--- src/rtl/common_gnss_types_pkg.sv ---
// Shared GNSS baseband types: SV index type, acquisition scheduler states
// and the default search timeout.
package common_gnss_types_pkg;

    localparam int SV_W = 5;
    typedef logic [SV_W-1:0] sv_t;

    localparam int ACQ_TIMEOUT_DEFAULT = 32'd16777216;

    typedef enum logic [2:0] {
        IDLE      = 3'd0,
        PICK_CHAN = 3'd1,
        PICK_SV   = 3'd2,
        START     = 3'd3,
        WAIT_DONE = 3'd4,
        EVAL      = 3'd5
    } acq_sched_state_t;

    // Round-robin successor of an SV index, wrapping at num_sv-1.
    function automatic sv_t sv_next(input sv_t cur, input int num_sv);
        if (cur == sv_t'(num_sv - 1)) begin
            return sv_t'(0);
        end else begin
            return cur + sv_t'(1);
        end
    endfunction

endpackage

--- src/rtl/gnss_prio_encoder.sv ---
// Lowest-set-bit finder: idx is the lowest asserted request, valid flags any request.
module gnss_prio_encoder #(
    parameter int WIDTH = 4,
    parameter int IDX_W = 6
) (
    input  logic [WIDTH-1:0] req,
    output logic [IDX_W-1:0] idx,
    output logic             valid
);

    // Scan from the top so the lowest set bit is the last one written.
    always_comb begin
        idx = '0;
        for (int i = WIDTH - 1; i >= 0; i--) begin
            idx = req[i] ? IDX_W'(i) : idx;
        end
        valid = |req;
    end

endmodule

--- src/rtl/gnss_acq_scheduler.sv ---
// Acquisition scheduler: walks the SV mask round-robin, drives the shared
// search engine for the lowest free channel and records successful hits.
module gnss_acq_scheduler
    import common_gnss_types_pkg::*;
#(
    parameter int NUM_CHANNELS   = 4,
    parameter int NUM_SV         = 32,
    parameter int SEARCH_TIMEOUT = ACQ_TIMEOUT_DEFAULT
) (
    input  logic                    clk,
    input  logic                    nrst,
    input  logic                    enable,
    input  logic [NUM_SV-1:0]       sv_mask,
    input  logic [31:0]             corr_threshold,
    input  logic [NUM_CHANNELS-1:0] chan_release,
    input  logic                    search_busy,
    input  logic                    search_done,
    input  logic [31:0]             search_corr,
    input  logic [5:0]              search_channel_in,
    output logic                    search_start,
    output sv_t                     search_sv,
    output logic [5:0]              search_channel,
    output logic [NUM_CHANNELS-1:0] chan_alloc,
    output logic [NUM_SV-1:0]       sv_acquired,
    output logic                    acq_valid,
    output sv_t                     acq_sv,
    output logic [5:0]              acq_channel,
    output logic [31:0]             acq_corr,
    output logic                    timeout_err,
    output logic                    sweep_idle,
    output logic                    busy
);

    localparam int CNT_W = $clog2(SEARCH_TIMEOUT + 1);

    acq_sched_state_t state_r, state_s;
    logic [5:0]              target_r;
    sv_t                     sv_ptr_r;
    sv_t                     scan_cnt_r;
    logic [CNT_W-1:0]        tmo_cnt_r;
    logic [31:0]             corr_r;
    sv_t                     chan_sv_r [NUM_CHANNELS];
    logic                    enable_q_r;
    logic [NUM_SV-1:0]       sv_mask_q_r;

    logic [5:0]              free_idx_s;
    logic                    free_valid_s;
    logic                    sv_elig_s, tmo_hit_s, mask_chg_s, acq_hit_s;
    logic                    pick_s, scan_step_s, sv_found_s, sweep_end_s;
    logic                    start_ack_s, timeout_s, done_ok_s, eval_s;
    logic [NUM_CHANNELS-1:0] rel_s, alloc_set_s;
    logic [NUM_SV-1:0]       sv_clr_s, sv_set_s;

    gnss_prio_encoder #(
        .WIDTH (NUM_CHANNELS),
        .IDX_W (6)
    ) u_chan_pick (
        .req   (~chan_alloc),
        .idx   (free_idx_s),
        .valid (free_valid_s)
    );

    assign sv_elig_s  = sv_mask[sv_ptr_r] & ~sv_acquired[sv_ptr_r];
    assign tmo_hit_s  = (tmo_cnt_r >= CNT_W'(SEARCH_TIMEOUT - 1));
    assign mask_chg_s = (sv_mask != sv_mask_q_r);

    // State register.
    always_ff @(posedge clk or negedge nrst) begin
        if (!nrst) begin
            state_r <= IDLE;
        end else begin
            state_r <= state_s;
        end
    end

    // Next-state decode and one-cycle control strobes for the datapath.
    always_comb begin
        state_s     = state_r;
        pick_s      = 1'b0;
        scan_step_s = 1'b0;
        sv_found_s  = 1'b0;
        sweep_end_s = 1'b0;
        start_ack_s = 1'b0;
        timeout_s   = 1'b0;
        done_ok_s   = 1'b0;
        eval_s      = 1'b0;
        case (state_r)
            IDLE: begin
                // After an empty sweep, wait for a mask change or release.
                if (enable && !sweep_idle) state_s = PICK_CHAN;
                else                       state_s = IDLE;
            end
            PICK_CHAN: begin
                if (!enable) begin
                    state_s = IDLE;
                end else if (free_valid_s) begin
                    pick_s  = 1'b1;
                    state_s = PICK_SV;
                end else begin
                    state_s = PICK_CHAN;
                end
            end
            PICK_SV: begin
                if (!enable) begin
                    state_s = IDLE;
                end else if (sv_elig_s) begin
                    sv_found_s = 1'b1;
                    state_s    = START;
                end else if (scan_cnt_r == sv_t'(NUM_SV - 1)) begin
                    sweep_end_s = 1'b1;
                    state_s     = IDLE;
                end else begin
                    scan_step_s = 1'b1;
                    state_s     = PICK_SV;
                end
            end
            START: begin
                if (tmo_hit_s) begin
                    timeout_s = 1'b1;
                    state_s   = PICK_CHAN;
                end else if (search_busy) begin
                    start_ack_s = 1'b1;
                    state_s     = WAIT_DONE;
                end else begin
                    state_s = START;
                end
            end
            WAIT_DONE: begin
                if (search_done && (search_channel_in == search_channel)) begin
                    done_ok_s = 1'b1;
                    state_s   = EVAL;
                end else if (tmo_hit_s) begin
                    timeout_s = 1'b1;
                    state_s   = PICK_CHAN;
                end else begin
                    state_s = WAIT_DONE;
                end
            end
            EVAL: begin
                eval_s  = 1'b1;
                state_s = PICK_CHAN;
            end
            default: begin
                state_s = IDLE;
            end
        endcase
    end

    // Release masks and acquisition set masks; a release and a hit never hit the same channel.
    always_comb begin
        rel_s    = chan_release & chan_alloc;
        sv_clr_s = '0;
        for (int k = 0; k < NUM_CHANNELS; k++) begin
            if (rel_s[k]) sv_clr_s = sv_clr_s | ({{(NUM_SV-1){1'b0}}, 1'b1} << chan_sv_r[k]);
            else          sv_clr_s = sv_clr_s;
        end
        acq_hit_s   = eval_s && (corr_r >= corr_threshold);
        alloc_set_s = acq_hit_s ? ({{(NUM_CHANNELS-1){1'b0}}, 1'b1} << target_r) : '0;
        sv_set_s    = acq_hit_s ? ({{(NUM_SV-1){1'b0}}, 1'b1} << search_sv) : '0;
    end

    // Datapath: pointer, handshake, timeout, allocation tables and reporting.
    always_ff @(posedge clk or negedge nrst) begin
        if (!nrst) begin
            target_r       <= 6'd0;
            sv_ptr_r       <= sv_t'(0);
            scan_cnt_r     <= sv_t'(0);
            tmo_cnt_r      <= '0;
            corr_r         <= 32'd0;
            enable_q_r     <= 1'b0;
            sv_mask_q_r    <= '0;
            search_start   <= 1'b0;
            search_sv      <= sv_t'(0);
            search_channel <= 6'd0;
            chan_alloc     <= '0;
            sv_acquired    <= '0;
            acq_valid      <= 1'b0;
            acq_sv         <= sv_t'(0);
            acq_channel    <= 6'd0;
            acq_corr       <= 32'd0;
            timeout_err    <= 1'b0;
            sweep_idle     <= 1'b0;
            busy           <= 1'b0;
            for (int k = 0; k < NUM_CHANNELS; k++) chan_sv_r[k] <= sv_t'(0);
        end else begin
            enable_q_r  <= enable;
            sv_mask_q_r <= sv_mask;
            busy        <= (state_s != IDLE);
            acq_valid   <= 1'b0;
            chan_alloc  <= (chan_alloc & ~rel_s) | alloc_set_s;
            sv_acquired <= (sv_acquired & ~sv_clr_s) | sv_set_s;

            if (pick_s) begin
                target_r   <= free_idx_s;
                scan_cnt_r <= sv_t'(0);
            end
            if (scan_step_s || sweep_end_s) begin
                sv_ptr_r   <= sv_next(sv_ptr_r, NUM_SV);
                scan_cnt_r <= scan_cnt_r + sv_t'(1);
            end
            if (sv_found_s) begin
                search_sv      <= sv_ptr_r;
                search_channel <= target_r;
                sv_ptr_r       <= sv_next(sv_ptr_r, NUM_SV);
                search_start   <= 1'b1;
                tmo_cnt_r      <= '0;
            end else if ((state_r == START) || (state_r == WAIT_DONE)) begin
                if (tmo_cnt_r != {CNT_W{1'b1}}) tmo_cnt_r <= tmo_cnt_r + CNT_W'(1);
            end
            if (start_ack_s || timeout_s) search_start <= 1'b0;

            if (timeout_s)                   timeout_err <= 1'b1;
            else if (enable_q_r && !enable)  timeout_err <= 1'b0;

            if (mask_chg_s || (|chan_release)) sweep_idle <= 1'b0;
            else if (sweep_end_s)              sweep_idle <= 1'b1;
            else if (sv_found_s)               sweep_idle <= 1'b0;

            if (done_ok_s) corr_r <= search_corr;
            if (acq_hit_s) begin
                acq_valid   <= 1'b1;
                acq_sv      <= search_sv;
                acq_channel <= target_r;
                acq_corr    <= corr_r;
            end
            for (int k = 0; k < NUM_CHANNELS; k++) begin
                if (acq_hit_s && (target_r == 6'(k))) chan_sv_r[k] <= search_sv;
            end
        end
    end

endmodule

--- config.mk ---
export PLATFORM = asap7
export DESIGN_NAME = gnss_acq_scheduler
export DESIGN_NICKNAME = d
export VERILOG_FILES = /design/src/rtl/common_gnss_types_pkg.sv /design/src/rtl/gnss_prio_encoder.sv /design/src/rtl/gnss_acq_scheduler.sv
export SDC_FILE = /design/constraint.sdc
export NUM_CORES = 1
export LEC_CHECK = 0
export BUFFER_PORTS_ARGS = -buffer_cell BUFx2_ASAP7_75t_R
export CORE_MARGIN = 1
export CORE_UTILIZATION = 29
export CORNER = TC
export CTS_BUF_LIST = BUFx8_ASAP7_75t_R
export CTS_CLUSTER_SIZE = 10
export DETAILED_ROUTE_END_ITERATION = 12
export PLACE_DENSITY = 0.47
export SETUP_SLACK_MARGIN = 10.0
export SLEW_MARGIN = 40
export SYNTH_ARGS = -nofsm -noshare
export SYNTH_HDL_FRONTEND = slang
export SYNTH_SLANG_ARGS = --single-unit
--- constraint.sdc ---
# times in ps, capacitances in fF
create_clock -name clk -period 615 [get_ports clk]
set_input_delay 30.75 -clock clk [delete_from_list [all_inputs] [get_ports clk]]
set_output_delay 30.75 -clock clk [all_outputs]
set_load 1 [all_outputs]
* After elaboration in Yosys (flattened, before gate mapping)
Index checks and enable logic that the tools add are counted. W data, S select, Z words.
Storage, ports and cells: register bits after elaboration 224, input port bits 111, output and inout port bits 95, logic and storage cells 153
Operators by class: add/sub/neg operators 3, magnitude comparators 3, equal/unequal tests 13, shifts and indexed selects 6, multiplexer cells 64, bitwise logic cells 13, reduce and logical (&&, ||, !) cells 27
Operators with widths (count):
- $mux W32 | 5
- $shl A1 B5 Y32 const A | 5
- $or A32 B32 Y32 | 4
- $mux W25 | 3
- $mux W1 | 33
- $and A32 B32 Y32 | 1
- $ge A32 B32 Y1 | 1
- $ne A32 B32 Y1 | 1
- $not A32 Y32 | 1
- $add A25 B1 Y25 const B | 1
- $ge A25 B24 Y1 const B | 1
- $mux W5 | 5
- $ne A25 B25 Y1 const B | 1
- $mux W6 | 3
- $pmux W3 S6 | 1
- $eq A6 B2 Y1 const B | 2
- $mux W2 | 6
- $mux W3 | 4
- $reduce_bool A2 Y1 | 6
- $add A5 B1 Y5 const B | 2
- $bmux W1 S5 | 2
- $eq A5 B5 Y1 const B | 2
- $and A4 B4 Y4 | 2
- $logic_and A1 B1 Y1 | 8
- other kinds (20) | 29

* Longest topological paths before layout
depth after elaboration 11, gate-level depth with buffers 10

* By module
Synthesis repeated with hierarchy kept, for this count alone.
Second synthesis, totals: cells, all modules 1285, area, all modules 193.870 um^2
By module, submodules not included:
- gnss_acq_scheduler | instances 1, cells an instance 1274, area each 192.981 um^2, sequential area each 84.914 um^2
- gnss_prio_encoder | instances 1, cells an instance 11, area each 0.889 um^2, sequential area each 0.000 um^2

* Worst setup path before layout
OpenSTA, ideal clock, no wires.
kind reg-to-reg, from reg state_r[2], to reg tmo_cnt_r[23], library setup time 18.8 ps, arrival 341.0 ps, data required time 596.2 ps, setup slack 255.3 ps, stages on the path, launching flop included 9, path buffers 1, path through DFFASRHQNx1 INVx1 OR3x1 AO32x1 BUFx3 OR4x1 OR3x1 XOR2x2 AND2x2
On the way: word-level cells in the longest chain between the ends 4, elaborated cells on any way between the ends 9
RTL lines:
- start, declared | RTL line gnss_acq_scheduler.sv:36 | acq_sched_state_t state_r, state_s;
- start signal, assigned | RTL line gnss_acq_scheduler.sv:72 | state_r <= state_s;
- $eq A3 B2 Y1 (tied with other cells) | RTL line gnss_acq_scheduler.sv:87 | case (state_r)
- $mux W1 or $logic_or A1 B1 Y1 (tied branches) | RTL line gnss_acq_scheduler.sv:87, gnss_acq_scheduler.sv:207
- $reduce_bool A2 Y1 (no line)
- $reduce_and A2 Y1 (no line)
- end signal, assigned | RTL line gnss_acq_scheduler.sv:208 | if (tmo_cnt_r != {CNT_W{1'b1}}) tmo_cnt_r <= tmo_cnt_r + CNT_W'(1);
- end, declared | RTL line gnss_acq_scheduler.sv:40 | logic [CNT_W-1:0] tmo_cnt_r;
Several ways; a longest one is shown, not always the timed one. A chain may end at the register's enable or synchronous reset.

* Worst setup path in the final report
from reg sv_ptr_r[0], to reg sweep_idle
On the way: word-level cells in the longest chain between the ends 9, elaborated cells on any way between the ends 15
RTL lines:
- start, declared | RTL line gnss_acq_scheduler.sv:38 | sv_t sv_ptr_r;
- start signal, assigned | RTL line gnss_acq_scheduler.sv:166 | sv_ptr_r <= sv_t'(0);
- start signal, assigned | RTL line gnss_acq_scheduler.sv:198 | sv_ptr_r <= sv_next(sv_ptr_r, NUM_SV);
- start signal, assigned | RTL line gnss_acq_scheduler.sv:204 | sv_ptr_r <= sv_next(sv_ptr_r, NUM_SV);
- $bmux W1 S5 | RTL line gnss_acq_scheduler.sv:63 | assign sv_elig_s = sv_mask[sv_ptr_r] & ~sv_acquired[sv_ptr_r];
- $mux W1 (not written as such) | RTL line gnss_acq_scheduler.sv:63
- $not A1 Y1 | RTL line gnss_acq_scheduler.sv:63
- $and A1 B1 Y1 * | RTL line gnss_acq_scheduler.sv:63
- $mux W1 | RTL line gnss_acq_scheduler.sv:106 | end else if (sv_elig_s) begin
- $mux W1 | RTL line gnss_acq_scheduler.sv:104 | if (!enable) begin
- $mux W1 | RTL line gnss_acq_scheduler.sv:87
- $mux W1 | RTL line gnss_acq_scheduler.sv:216 | else if (sweep_end_s) sweep_idle <= 1'b1;
- $mux W1 | RTL line gnss_acq_scheduler.sv:215 | if (mask_chg_s || (|chan_release)) sweep_idle <= 1'b0;
- end signal, assigned | RTL line gnss_acq_scheduler.sv:215
- end signal, assigned | RTL line gnss_acq_scheduler.sv:216
- end signal, assigned | RTL line gnss_acq_scheduler.sv:217 | else if (sv_found_s) sweep_idle <= 1'b0;
- end, declared | RTL line gnss_acq_scheduler.sv:30 | output logic sweep_idle,
Mark *: on every way between the ends. The rest lies on a longest branch, timed or not. The select of a mux whose other input is x is not followed.

==> summary.txt <==
STA
  • Slew Limit Fails: 0
  • Final Cycle Share: 0.7418
  • Unrepaired setup endpoints after global routing: no
  • Max Clock Freq: 2192 MHz
  • Worst slew margin: 0.4759
  • Worst slew pin tran: 167.7 ps
  • Clock skew: 6.255 ps
  • Final Hold Fails: 0
  • Final setup vio count: 0
  • Final min period: 456.2 ps
  • Setup TNS Final: 0 ps

GRT
  • Tot GR Track Use: 0.08672
  • GRT overflow: 0
  • Vias in the first global route: 13,320
  • First-pass GRT wire length: 7.896 mm
  • Largest net degree at the start of global routing: 67

Finish
  • Fin util: 0.3721
  • Antenna diode count: 0
  • Ratio of cells with drive above 1 in the final layout: 0.3830
  • Post-Layout Cell Count: 2,020
  • Area added between synthesis and finish: 26.70%
  • Final net count: 1,928
  • Commonest non-fill, non-tap cell in the layout: BUFx2
  • Commonest cells after routing, fill and taps aside: 414 x BUFx2, 212 x DFFASRHQNx1, 212 x TIEHIx1

Critical path
  • Reg2reg path depth: 7
  • Reg-to-Reg End: sweep_idle$_DFFE_PN0P_
  • Reg-to-Reg Start: sv_ptr_r[0]$_DFFE_PN0P_
  • CP endpoint kind: flop
  • Crit path top cell by count: AND4x1
  • Critical path's largest stage delay: 118 ps
  • Worst Path Required: 679 ps
  • Worst path cell trace: INVx2 -> AND4x1 -> OR4x1 -> AND4x1 -> NAND3x1 -> AND2x2 -> AND4x1
  • Flop2flop setup slack: 159 ps
  • CP max-delay cell: DFFASRHQNx1
  • Setup CP Type: flop to flop
  • Critical path data arrival time: 520 ps
  • Crit-path max FO: 20
  • Startpoint types: flop

Power
  • Maximum vdd drop: 0.002092 V
  • Power density cells: 6107 nW/µm²
  • Total Power: 1.381 mW
  • Static leakage: 177.4 nW

Detailed routing
  • Vias per Instance: 7.315
  • DRC Markers: 0
  • Total Wirelength: 5.341 mm
  • Antenna viol nets, final: 0
  • Vias: 14,780
  • Initial DRC count: 373
  • First-pass iteration count of the detailed router: 4
  • DR WL/cell: 2.644 µm

Placed design
  • Final HPWL DP: 3.946 mm
  • Post-Place Cells: 1,746
  • Final Wtd Congestion: 0.5772
  • # port buffers: 197

Floorplan
  • Width of the die: 26.81 µm
  • Top-level I/O count: 206
  • Die ar.: 718.5 µm²
  • Core area: 607.7 µm²
  • Initial Util: 0.2937
  • Std cell rows: 91
  • Die H: 26.81 µm

Logic synthesis
  • Syn. warnings: 1
  • Top FF cell, synth: DFFASRHQNx1
  • Netlist cell types: 47
  • Cell Area, Synth: 178.4 µm²
  • FF+latch count, synth: 212
  • Synth top area share: 0.4504
  • Post-Syn Area per Cell: 0.1459 µm²
  • Synth top area cells: DFFASRHQNx1 45%, OA211x2 4.1%, AO21x1 3.9%
  • Asr flop ratio synth: 1.000
  • Largest area contributor in the netlist: DFFASRHQNx1
  • Sequential area share after synthesis: 0.4504
  • Gate count after technology mapping: 1,223

CTS
  • CTS tree: built
  • Bufs on Longest Clock Path: 3
  • Skew-Pair Late Insertion Delay: 86 ps
  • Number of CTS-inserted buffers: 28
  • Clock slew at reported path FFs: 15 ps
  • Clk sinks: 212
  • Clock root buffer: BUFx8
  • H-tree depth: 1

Status
  • Status: finished, final reports clean

Min path
  • Hold Crit Class: input port to flop
  • WHS Endpoint: sv_mask_q_r[17]$_DFF_PN0_
  • Cell depth of the worst hold path: 4
  • Worst Min Path Start: sv_mask[17]

Run
  • MaxCap Viol Count: 0
==> worst max-delay path by stage <==
| stage | startpoint | end | slack [ps] |
|---|---|---|---|
| after global routing | sv_ptr_r[0]$_DFFE_PN0P_ | sweep_idle$_DFFE_PN0P_ | 146 |
| final | sv_ptr_r[0]$_DFFE_PN0P_ | sweep_idle$_DFFE_PN0P_ | 159 |
| after CTS | sv_ptr_r[0]$_DFFE_PN0P_ | sweep_idle$_DFFE_PN0P_ | 165 |
| after global placement | sv_ptr_r[0]$_DFFE_PN0P_ | sweep_idle$_DFFE_PN0P_ | 175 |
| after detailed placement | sv_ptr_r[0]$_DFFE_PN0P_ | sweep_idle$_DFFE_PN0P_ | 165 |
| after floorplan | state_r[2]$_DFF_PN0_ | tmo_cnt_r[23]$_DFFE_PN0P_ | 255 |
==> stage by stage <==
stage,setup slack (ps),area (µm²),hold slack [ps]
after floorplan,255.3,188.0,9.587
after global placement,174.6,201.5,40.09
after detailed placement,164.7,202.4,40.04
after CTS,165.5,225.3,0.2475
after global routing,145.6,226.1,0.9693
final,158.8,226.1,5.196
==> worst max-delay path: cells and delay by family, from the launching register on <==
family                 cells  cell delay [ps]
buffers and inverters      1               55
DFF                        1              118
and+or+nand+nor            6              254
==> kinds of logic (layout without fill, tap and decap cells) <==
logic type / Yosys count / after routing / share of synthesized area
xor+xnor: 55 / 55 / 0.04976
compound gates: 328 / 328 / 0.2146
flops: 212 / 212 / 0.4504
other cells: 2 / 220 / 0.0004902
fa+ha+maj: 7 / 7 / 0.005147
buf+inv: 229 / 626 / 0.07468
simple gates: 390 / 390 / 0.2049
==> area by class of cell <==
| cell class | instances | area, µm² |
|---|---|---|
| clock buffer | 36 | 6.299 |
| clock inverter | 15 | 0.7436 |
| fill | 3050 | 381.6 |
| inverter | 143 | 6.299 |
| multi-input combinational | 780 | 84.67 |
| sequential | 212 | 80.37 |
| tap | 182 | 5.307 |
| tie | 220 | 9.623 |
| timing repair buffer | 432 | 32.79 |
==> power breakdown <==
group | total [mW] | switching, mW | internal, mW
Sequential | 0.562 | 0.122 | 0.440
Clock | 0.357 | 0.155 | 0.202
Combinational | 0.462 | 0.244 | 0.218
Total | 1.38 | 0.521 | 0.859
==> cell usage after synthesis, types with 9 or more instances <==
cell	instances
AND3x1	56
AND4x1	32
AO21x1	79
AND2x2	34
OR2x2	27
XNOR2x2	27
INVx1	140
NAND2x1	49
AOI22x1	23
OR4x1	34
AO32x1	23
BUFx3	14
OA33x2	13
DFFASRHQNx1	212
AO22x1	9
OR3x1	61
OR5x1	18
OA21x2	18
OAI21x1	21
NOR2x1	65
OA211x2	62
AOI21x1	45
BUFx2	64
XOR2x2	24
==> flip-flops by register name, summed over array words and instances, names as in the netlist <==
signal / count
acq_corr: 32
corr_r: 32
sv_acquired: 32
sv_mask_q_r: 32
tmo_cnt_r: 25
chan_sv_r: 20
acq_sv: 5
scan_cnt_r: 5
search_sv: 5
sv_ptr_r: 5
chan_alloc: 4
state_r: 3
acq_channel: 2
search_channel: 2
target_r: 2
acq_valid: 1
busy: 1
enable_q_r: 1
search_start: 1
sweep_idle: 1
timeout_err: 1
==> repair_timing <==
action | in CTS | in global routing
setup buffers | 0 | 0
endpoints found under the hold margin | 136 | 2
hold buffers | 217 | 2
==> metal layers <==
layer | vias to the layer above | GRT usage | routed length [µm]
M7 | - | 0 | 0
M6 | 0 | 0 | 0
M5 | 2 | 0.01919 | 181
M4 | 168 | 0.02347 | 490
M3 | 928 | 0.1715 | 2510
M2 | 8367 | 0.2094 | 2157
M1 | 5311 | - | -
No activity file was read; power rests on OpenSTA's default activity.
